`src/rtl/gray_pkg.sv`:
```
// rtl/gray_pkg.sv - shared Gray-code constants, op encoding and conversion helpers
package gray_pkg;

  // Supported counter widths; the top level refuses to elaborate outside this range.
  localparam int GRAY_MIN_WIDTH = 2;
  localparam int GRAY_MAX_WIDTH = 16;

  // Generic word wide enough for any supported width; narrower values are zero-extended.
  typedef logic [GRAY_MAX_WIDTH-1:0] gray_word_t;

  // Per-edge action of the counter after priority resolution (reset is handled in the flops).
  typedef enum logic [1:0] {
    OP_HOLD    = 2'd0,
    OP_LOAD    = 2'd1,
    OP_STEP_UP = 2'd2,
    OP_STEP_DN = 2'd3
  } cnt_op_e;

  // Binary to Gray. Zero-extended inputs produce zero-extended outputs, so any width works.
  function automatic gray_word_t bin2gray(input gray_word_t b);
    return b ^ (b >> 1);
  endfunction

  // Gray to binary as a running XOR from the MSB down. Leading zeros from zero-extension
  // leave the prefix XOR untouched, so the low bits are correct for every narrower width.
  function automatic gray_word_t gray2bin(input gray_word_t g);
    gray_word_t b;
    logic       acc;
    b   = '0;
    acc = 1'b0;
    for (int i = GRAY_MAX_WIDTH - 1; i >= 0; i--) begin
      acc  = acc ^ g[i];
      b[i] = acc;
    end
    return b;
  endfunction

endpackage

```
`src/rtl/gray_to_bin.sv`:
```
// rtl/gray_to_bin.sv - combinational WIDTH-bit Gray to binary converter
module gray_to_bin #(
  parameter int WIDTH = 4
) (
  input  logic [WIDTH-1:0] gray_i,
  output logic [WIDTH-1:0] bin_o
);

  // Each binary bit is the XOR of all Gray bits at or above it; a single running
  // accumulator keeps the chain inside one block without a feedback net on bin_o.
  always_comb begin
    logic acc;
    bin_o = '0;
    acc   = 1'b0;
    for (int i = WIDTH - 1; i >= 0; i--) begin
      acc      = acc ^ gray_i[i];
      bin_o[i] = acc;
    end
  end

endmodule

```
`src/rtl/gray_counter_n.sv`:
```
// rtl/gray_counter_n.sv - WIDTH-bit up/down Gray counter with load and wrap pulse
module gray_counter_n
  import gray_pkg::*;
#(
  parameter int WIDTH = 4
) (
  input  logic             C,
  input  logic             R,
  input  logic             EN,
  input  logic             UP,
  input  logic             LD,
  input  logic [WIDTH-1:0] D,
  output logic [WIDTH-1:0] OUT,
  output logic [WIDTH-1:0] BIN,
  output logic             WRAP
);

  // Refuse to build a counter outside the supported width range.
  generate
    if (WIDTH < GRAY_MIN_WIDTH || WIDTH > GRAY_MAX_WIDTH) begin : g_bad_width
      $error("gray_counter_n: WIDTH must lie in 2..16");
    end
  endgenerate

  localparam logic [WIDTH-1:0] CNT_ONES = '1;
  localparam logic [WIDTH-1:0] CNT_ONE  = WIDTH'(1);

  logic [WIDTH-1:0] cnt_q, cnt_d;
  logic [WIDTH-1:0] gray_q, gray_d;
  logic             wrap_q, wrap_d;
  logic [WIDTH-1:0] ld_bin;
  cnt_op_e          op;

  // Load value arrives Gray-coded; the counter itself runs in binary.
  gray_to_bin #(
    .WIDTH(WIDTH)
  ) u_ld_gray_to_bin (
    .gray_i(D),
    .bin_o (ld_bin)
  );

  // Resolve LD over EN; reset outranks both and is applied directly in the flops.
  always_comb begin
    op = OP_HOLD;
    if (LD) begin
      op = OP_LOAD;
    end else if (EN) begin
      op = UP ? OP_STEP_UP : OP_STEP_DN;
    end
  end

  // Next binary count and wrap detection; wrap only fires when a step crosses the boundary.
  always_comb begin
    cnt_d  = cnt_q;
    wrap_d = 1'b0;
    case (op)
      OP_LOAD: begin
        cnt_d = ld_bin;
      end
      OP_STEP_UP: begin
        cnt_d  = cnt_q + CNT_ONE;
        wrap_d = (cnt_q == CNT_ONES);
      end
      OP_STEP_DN: begin
        cnt_d  = cnt_q - CNT_ONE;
        wrap_d = (cnt_q == '0);
      end
      default: begin
        cnt_d  = cnt_q;
        wrap_d = 1'b0;
      end
    endcase
  end

  // Gray output is encoded from the next count so it registers on the same edge as BIN.
  always_comb begin
    gray_d = cnt_d ^ (cnt_d >> 1);
  end

  // Output register bank with synchronous active-high reset.
  always_ff @(posedge C) begin
    if (R) begin
      cnt_q  <= '0;
      gray_q <= '0;
      wrap_q <= 1'b0;
    end else begin
      cnt_q  <= cnt_d;
      gray_q <= gray_d;
      wrap_q <= wrap_d;
    end
  end

  assign OUT  = gray_q;
  assign BIN  = cnt_q;
  assign WRAP = wrap_q;

endmodule
```
`config.mk`:
```
export PLATFORM = ihp-sg13g2
export DESIGN_NAME = gray_counter_n
export DESIGN_NICKNAME = d
export VERILOG_FILES = /design/src/rtl/gray_pkg.sv /design/src/rtl/gray_to_bin.sv /design/src/rtl/gray_counter_n.sv
export SDC_FILE = /design/constraint.sdc
export NUM_CORES = 1
export LEC_CHECK = 0
export ABC_AREA = 1
export BUFFER_PORTS_ARGS = -buffer_cell sg13g2_buf_2
export CAP_MARGIN = 20
export CORE_MARGIN = 20
export CORE_UTILIZATION = 30
export DETAILED_ROUTE_END_ITERATION = 7
export SYNTH_ARGS = -nofsm -noshare
export SYNTH_HDL_FRONTEND = slang
export SYNTH_SLANG_ARGS = --single-unit
export TNS_END_PERCENT = 50
```
`constraint.sdc`:
```
create_clock -name C -period 2 [get_ports C]
set_clock_uncertainty 0.1 [all_clocks]
set_input_delay 0 -clock C [delete_from_list [all_inputs] [get_ports C]]
set_output_delay 0 -clock C [all_outputs]
set_load 0.02 [all_outputs]
```
Yosys cells after proc, flatten, opt, wreduce, memory -nomap -nowiden:

Index checks and enable logic that the tools add are counted.

* input port bits: 9
* logic and storage cells: 19
* flip-flop bits (word level): 9

* reductions and logical operators: 1
* eq/ne operators: 4
* bitwise gates (word level): 4
* add/subtract/negate cells: 2
* multiplexer cells: 5

Operators with widths (number)
* $pmux W4 S3: 1
* $add A4 B1 Y4 const B: 1
* $eq A2 B2 Y1 const B: 2
* $eq A4 B4 Y1 const B: 1
* $logic_not A4 Y1: 1
* $mux W2: 2
* $sub A4 B1 Y4 const B: 1
* $xor A4 B3 Y4: 1
* $xor A1 B1 Y1: 3
* $eq A2 B1 Y1 const B: 1
* $pmux W1 S2: 1
* $mux W1: 1

Depth between registers and ports, before layout:

Gate-level depths: netlist of the first run.

* depth in word-level cells: 6
* depth in mapped cells: 11

Hierarchy:

A second synthesis of the first run with hierarchy kept.

* cell total of the unflattened synthesis: 99
* area total of the unflattened synthesis: 1155.7 sq um

Modules (own cells, without submodules)
* gray_counter_n: times used 1, area each 1008.7 sq um, cells each 82, seq. area each 391.9 sq um
* gray_to_bin: times used 1, area each 147.0 sq um, cells each 17, seq. area each 0.0 sq um

Worst setup path before layout of the first run:

OpenSTA, ideal clock, no wires.

* path type: reg-to-reg
* from: reg cnt_q[0] (netlist: BIN[0])
* to: reg gray_q[2] (netlist: OUT[2])
* setup time: 117 ps
* data required time: 1783 ps
* period minus slack after synthesis: 1018 ps
* slack: 982 ps
* arrival time: 802 ps
* stages on the path, launching flop included: 9
* buffers on the path: 0
* cell sequence: dfrbpq_1 > nand3_1 > nand2_1 > nand2_1 > nand2_1 > nand3_1 > a21oi_2 > nand2_1 > nand2_1

* word-level cells in the longest chain between the ends: 3
* elaborated cells on any way between the ends: 4

Ends and longest elaborated chain
* start: declaration: RTL line gray_counter_n.sv:28 `logic [WIDTH-1:0] cnt_q, cnt_d;`
* start signal: assignment: RTL line gray_counter_n.sv:87 `cnt_q <= cnt_d;`
* $sub A4 B1 Y4 or $add A4 B1 Y4 (tied branches): RTL line gray_counter_n.sv:65, gray_counter_n.sv:61
* $pmux W4 S3 (*): RTL line gray_counter_n.sv:56 `case (op)`
* $xor A4 B3 Y4 (*): RTL line gray_counter_n.sv:77 `gray_d = cnt_d ^ (cnt_d >> 1);`
* end signal: assignment: RTL line gray_counter_n.sv:88 `gray_q <= gray_d;`
* end: declaration: RTL line gray_counter_n.sv:29 `logic [WIDTH-1:0] gray_q, gray_d;`

Every way passes the cells marked *; elsewhere a longest branch is shown, timed or not.
A chain may end at the register's enable or synchronous reset.

Worst setup path after layout of the first run:

* from: in UP
* to: reg gray_q[1] (netlist: OUT[1])

* word-level cells in the longest chain between the ends: 6
* elaborated cells on any way between the ends: 8

Ends and longest elaborated chain
* start: declaration: RTL line gray_counter_n.sv:10 `input logic UP,`
* $mux W1 (*): RTL line gray_counter_n.sv:48 `op = UP ? OP_STEP_UP : OP_STEP_DN;`
* $mux W2 (*): RTL line gray_counter_n.sv:47 `end else if (EN) begin`
* $mux W2 (*): RTL line gray_counter_n.sv:45 `if (LD) begin`
* $eq A2 B2 Y1 or $eq A2 B1 Y1 (tied branches): RTL line gray_counter_n.sv:56
* $pmux W4 S3 (*): RTL line gray_counter_n.sv:56
* $xor A4 B3 Y4 (*): RTL line gray_counter_n.sv:77

Marked as above.

==> results of run 1 <==
==> cell type report <==
cell class | instances | share of cell area, %
clock buffer | 3 | 1.921
inverter | 14 | 5.762
multi-input combinational | 76 | 47.38
sequential | 8 | 27.66
tie | 8 | 4.097
timing repair buffer | 19 | 13.19
==> synthesized netlist by cell type, drive strengths merged <==
master | count | area, µm²
dfrbpq | 8 | 391.9
a21oi | 5 | 50.80
nand3 | 6 | 54.43
nor2b | 5 | 56.25
nor3 | 2 | 25.40
tiehi | 1 | 7.258
nand3b | 1 | 12.70
buf | 2 | 52.62
inv | 14 | 81.65
o21ai | 1 | 9.072
nand4 | 1 | 10.89
nand2 | 37 | 275.8
a22oi | 2 | 21.70
nor2 | 11 | 87.09
nand2b | 1 | 9.072
xnor2 | 4 | 58.06
==> state kept, by name (all words and copies together), names as in the netlist <==
name / count
BIN: 4
WRAP: 1
OUT: 3
==> per-layer routing <==
metal / wire [µm] / share of wire, %
Metal5: 0 / 0
Metal4: 65 / 2.8
Metal3: 906 / 39
Metal2: 1328 / 58
==> kinds of logic after synthesis <==
family	after synthesis	synth area share, %
other cells	1	0.6024
simple gates	64	44.13
buf+inv	16	11.15
flops	8	32.53
xor+xnor	4	4.820
compound gates	8	6.771
==> tightest hold or removal path: stages <==
cell and delay, ns:
buf_2 0.06, nand2_1 0.05, nand3_1 0.04, nand2_1 0.06
nand2_1 0.05, inv_1 0.03
==> power groups by stage <==
stage | Combinational, mW | Clock [mW] | Sequential, mW
after floorplan | 0.0604 | 0 | 0.255
after global placement | 0.0950 | 0 | 0.248
after detailed placement | 0.0961 | 0 | 0.248
after CTS | 0.0992 | 0.0660 | 0.245
after global routing | 0.111 | 0.0710 | 0.246
final | 0.0979 | 0.0620 | 0.245
==> path summary, 6_finish.rpt <==
| path | depth (start not counted) | startpoint | slack (ns) | to |
|---|---|---|---|---|
| worst max register to register | 8 | BIN[0] | 0.88 | OUT[2] |
| worst min register to register | 2 | BIN[3] | 0.30 | WRAP |
| worst min-delay path | 6 | D[0] | 0.07 | BIN[0] |
| worst max-delay path | 12 | UP | 0.72 | OUT[1] |
==> impl_metrics.toml, run 1 <==
[status]
status = "finished clean"

[global_routing]
overflow = 0
top_usage_layer = "Metal2"
metal4_usage_pct = 0
gr-usage-metal3_pct = 4.818
antenna_found_initial = 0
use_metal2_pct = 9.162
grt_pass1_vias = 658
grt_first_pass_wirelength_um = 3916
grtUsageTotal_pct = 3.348
grt_max_degree = 9

[setup_path]
setup.worst_path.class = "primary input to flop"
path_buf_inv = 3
arrival_ns = 1.22
start_kind = "primary input"
crit_family = "simple AND/OR/NAND/NOR gates"
cpMostUsedCell = "nand2_1"
setup.worst_path.end_class = "flop"
cp_cell_sequence = "dlygate4sd3_1, buf_2, inv_1, nand3_1, nand2_1, a21oi_1, nor2_1, nor2b_1, nand2_1, nand2_1, nand2_1, nand2_1"
slowest_stage = "dlygate4sd3_1"
slowest_delay_ns = 0.36
cp_max_fo = 6
required_ns = 1.94

[placement]
io_buffers = 17
dpl-instance-area_um2 = 1357
dp_hpwl_um = 1865
placed_cells = 123
gp_congestion = 0.4706
place_ws_ns = 0.8945

[sta]
finalCritPeriodShare_pct = 63.99
rsz0062_at_grt = "false"
fmax_ghz = 0.7813
drv_fanout = 0
worst-slew-pin-transition_ns = 0.2442
finalMaxSlewViolations = 0
holdWs_ns = 0.06671
slew_headroom_pct = 90.26
finalHoldViolCount = 0
setup_viol = 0
period_needed_ns = 1.280
setup_slack_ns = 0.7201
tns_ns = 0

[clock_tree]
clk_latency_ns = 0.15
cts_tree = "done"
clkTransAtPathRegs_ns = 0.05
cts.htree.levels = 1
cts_sinks = 8
ctsResizeCount = 0
cts_buffer_depth = 2
root_buffer = "buf_2"
cts_made_buffers = 3
cts_setup_buffers = 0
ctsHoldBuffers = 2

[synthesis]
synthesis.area_um2 = 1205
yosysSeqAreaShare_pct = 32.53
ys_ff_latch = 8
ys_types = 23
avgSynthCellArea_um2 = 11.93
yosysWarningCount = 1
synth_cells = 101

[floorplan]
ioPinCount = 18
die_w_um = 103.4
die_h_um = 103.4
start_util_pct = 31.68
tap_cells = 0
num_rows = 16
coreArea_um2 = 3803
die_area_um2 = 10690

[layout]
post-route-util_pct = 37.26
num_antenna_cells = 0
fin_cells = 128
drive_above_1_share_pct = 23.44
fillCellCount = 268
final_cell_mix = "nand2_1, buf_2, inv_1, nor2_1"
final_common_cell = "nand2_1"
multiInputGateArea_um2 = 671.3
ff_latch_area_um2 = 391.9
final_area_um2 = 1417
area_growth_pct = 17.62
nNetsFinal = 139

[min_path]
hold_class = "primary input to flop"

[detailed_routing]
num_vias = 636
wire_per_inst_um = 17.97
antenna_left = 0
routed_wl_um = 2300
via_per_inst = 4.969
firstDrtPassIters = 4
drc = 0
dr.first_iter.drc_count = 34

[power]
intPower_mw = 0.3058
p_clk_share_pct = 15.3
power_switching_mw = 0.09865
comb_power_share_pct = 24.2
power.density_nw_per_um2 = 285.5
p_seq_share_pct = 60.5
irDropWorstVdd_mv = 2.050
total_power_mw = 0.4046
power_leakage_nw = 151.4
netSwitchingFraction_pct = 24.38

[flow_run]
cap_violations = 0
(Power assumes the default switching activity.)
==> run 2: changes to the inputs <==
- ABC_AREA: 1 -> 0
- CORE_AREA: unset -> 20 20 83 86
- CORE_MARGIN: 20 -> unset
- CORE_UTILIZATION: 30 -> unset
- DIE_AREA: unset -> 0 0 103 106
- clock period: 2 -> 1.1 ns (I/O delays scaled with it)
==> impl_metrics.toml, run 2 <==
[status]
status = "finished with violations"
failed_checks = "negative setup slack"

[global_routing]
grt_max_degree = 9
grt_pass1_vias = 604
use_metal2_pct = 9.057
grt_first_pass_wirelength_um = 3751
top_usage_layer = "Metal2"
antenna_found_initial = 0
overflow = 0
gr-usage-metal3_pct = 4.510
grtUsageTotal_pct = 3.217
metal4_usage_pct = 0

[synthesis]
yosysMostFrequentCell = "nor2_1"
synthesis.area_um2 = 1027
synth_mux_area_share_pct = 1.767
ys_types = 27
synth_compound_area_share_pct = 13.24
yosysTopAreaCell = "dfrbpq_1"
synth_commonest_cells = "nor2_1, dfrbpq_1, and2_1, a21oi_1, xnor2_1"
synth_cells = 69
yosysSeqAreaShare_pct = 38.17
ys_ff_latch = 8
yosys.area_share.simple_pct = 32.16
dominantRegCellSynth = "dfrbpq_1"
yosysWarningCount = 1
yosysTopAreaCellShare_pct = 38.17
avgSynthCellArea_um2 = 14.88
synth_comb_area_leader = "simple AND/OR/NAND/NOR gates"
yosys.area_share.xor_xnor_pct = 8.481
synth_area_leaders = "dfrbpq_1, nor2_1, xnor2_1, and2_1, a221oi_1"

[layout]
post-route-util_pct = 36.63
final_cell_mix = "buf_2, nor2_1, buf_1, tiehi"
final_common_cell = "buf_2"
num_antenna_cells = 0
fillCellCount = 260
nNetsFinal = 118
drive_above_1_share_pct = 25.93
largest_reg_flops = 4
area_growth_pct = 34.63

[clock_tree]
clk_latency_ns = 0.16
cts_sinks = 8
cts_buffer_depth = 2
clkTransAtPathRegs_ns = 0.06
root_buffer = "buf_2"
cts_tree = "done"
cts.htree.levels = 1
cts_made_buffers = 3

[sta]
period_needed_ns = 1.134
finalHoldViolCount = 0
tns_ns = -0.03441
holdWs_ns = 0.06559
drv_fanout = 0
fmax_ghz = 0.8815
rsz0062_at_grt = "true"
finalMaxSlewViolations = 0
worst-slew-pin-transition_ns = 0.1871
finalCritPeriodShare_pct = 103.1
slew_headroom_pct = 92.54
setup_slack_ns = -0.03441
setup_viol = 1

[power]
power.density_nw_per_um2 = 565.2
irDropWorstVdd_mv = 2.215
power_leakage_nw = 152.9
intPower_mw = 0.5918
p_seq_share_pct = 57.7
netSwitchingFraction_pct = 24.25
comb_power_share_pct = 25.2
power_switching_mw = 0.1895
p_clk_share_pct = 17.2

[floorplan]
num_rows = 16
die_h_um = 106
tap_cells = 0
die_area_um2 = 10920
coreArea_um2 = 3774
die_w_um = 103
ioPinCount = 18
start_util_pct = 27.21

[placement]
gp_congestion = 0.5055
io_buffers = 17
dp_hpwl_um = 1822

[setup_path]
slowest_delay_ns = 0.22
cp_max_fo = 7
start_kind = "flop"
path_buf_inv = 2
slowest_stage = "dfrbpq_2"
required_ns = 1.04
cp_cell_sequence = "buf_1, and4_1, a21o_1, a221oi_1, buf_2, and2_1, mux2_1"
arrival_ns = 1.08
setup.worst_path.end_class = "flop"
setup.worst_path.class = "flop to flop"
crit_family = "compound AO/OA/AOI/OAI gates"

[detailed_routing]
via_per_inst = 5.667
drc = 0
firstDrtPassIters = 4
num_vias = 612
antenna_left = 0
wire_per_inst_um = 22.60
dr.first_iter.drc_count = 80
routed_wl_um = 2441

[min_path]
hold_class = "primary input to flop"

[flow_run]
cap_violations = 0
[run 2: path summary, 6_finish.rpt]
kind	slack (ns)	to	cells after the start	start
worst min register to register	0.31	WRAP	2	BIN[3]
worst min-delay path	0.07	WRAP	4	UP
worst max register to register	-0.03	OUT[2]	7	BIN[0]
worst max-delay path	-0.03	OUT[2]	7	BIN[0]
[run 2: cells by family (layout without fill, tap and decap cells)]
family | count (synthesis) | count (layout)
flip-flops | 8 | 8
AO/OA/AOI/OAI | 12 | 12
other | 1 | 8
AND/OR/NAND/NOR | 35 | 35
buffers and inverters | 6 | 38
XOR/XNOR | 6 | 6
multiplexers | 1 | 1
[run 2: routing by layer]
layer   wire, µm  share of wire (%)  vias up
Metal1         -                  -      321
Metal4        99                4.1        0
Metal3      1007                 41       18
Metal2      1334                 55      273
Metal5         0                  0        -
[run 2: final cells by class]
class | count | area, µm² | share of cell area [%]
clock buffer | 4 | 34.47 | 2.493
inverter | 3 | 16.33 | 1.181
multi-input combinational | 54 | 587.9 | 42.52
sequential | 8 | 397.4 | 28.74
tie | 8 | 58.06 | 4.199
timing repair buffer | 31 | 288.5 | 20.87
[run 2: repair_timing]
item                                    4_1_cts  5_1_grt
resized for setup                             2        3
pin swaps                                     3        1
hold endpoints to repair                      7        0
endpoints found under the setup margin        3        5
hold buffers                                  3        0
setup buffers                                 2        3
cloned                                        0        0
[run 2: stage by stage]
step / instance area (µm²) / instances / power [mW] / setup WS, ns
after floorplan: 1080 / 76 / 0.5646 / 0.005404
after global placement: 1239 / 96 / 0.6243 / -0.04481
after detailed placement: 1239 / 96 / 0.6277 / -0.06514
after CTS: 1346 / 105 / 0.7801 / 0.0009689
after global routing: 1383 / 108 / 0.8244 / -0.09356
final: 1383 / 108 / 0.7814 / -0.03441
[run 2: power groups by stage]
stage	clock network [mW]	logic [mW]	registers, mW
2_1_floorplan	0	0.0967	0.468
3_3_place_gp	0	0.170	0.454
3_5_place_dp	0	0.172	0.455
4_1_cts	0.145	0.187	0.449
5_1_grt	0.154	0.217	0.454
6_report	0.134	0.197	0.451
[run 2: worst min-delay path, cell delays in order]
cell and delay (ns):
buf_2 0.10, nor2_1 0.08, a22oi_1 0.08, nor3_1 0.04
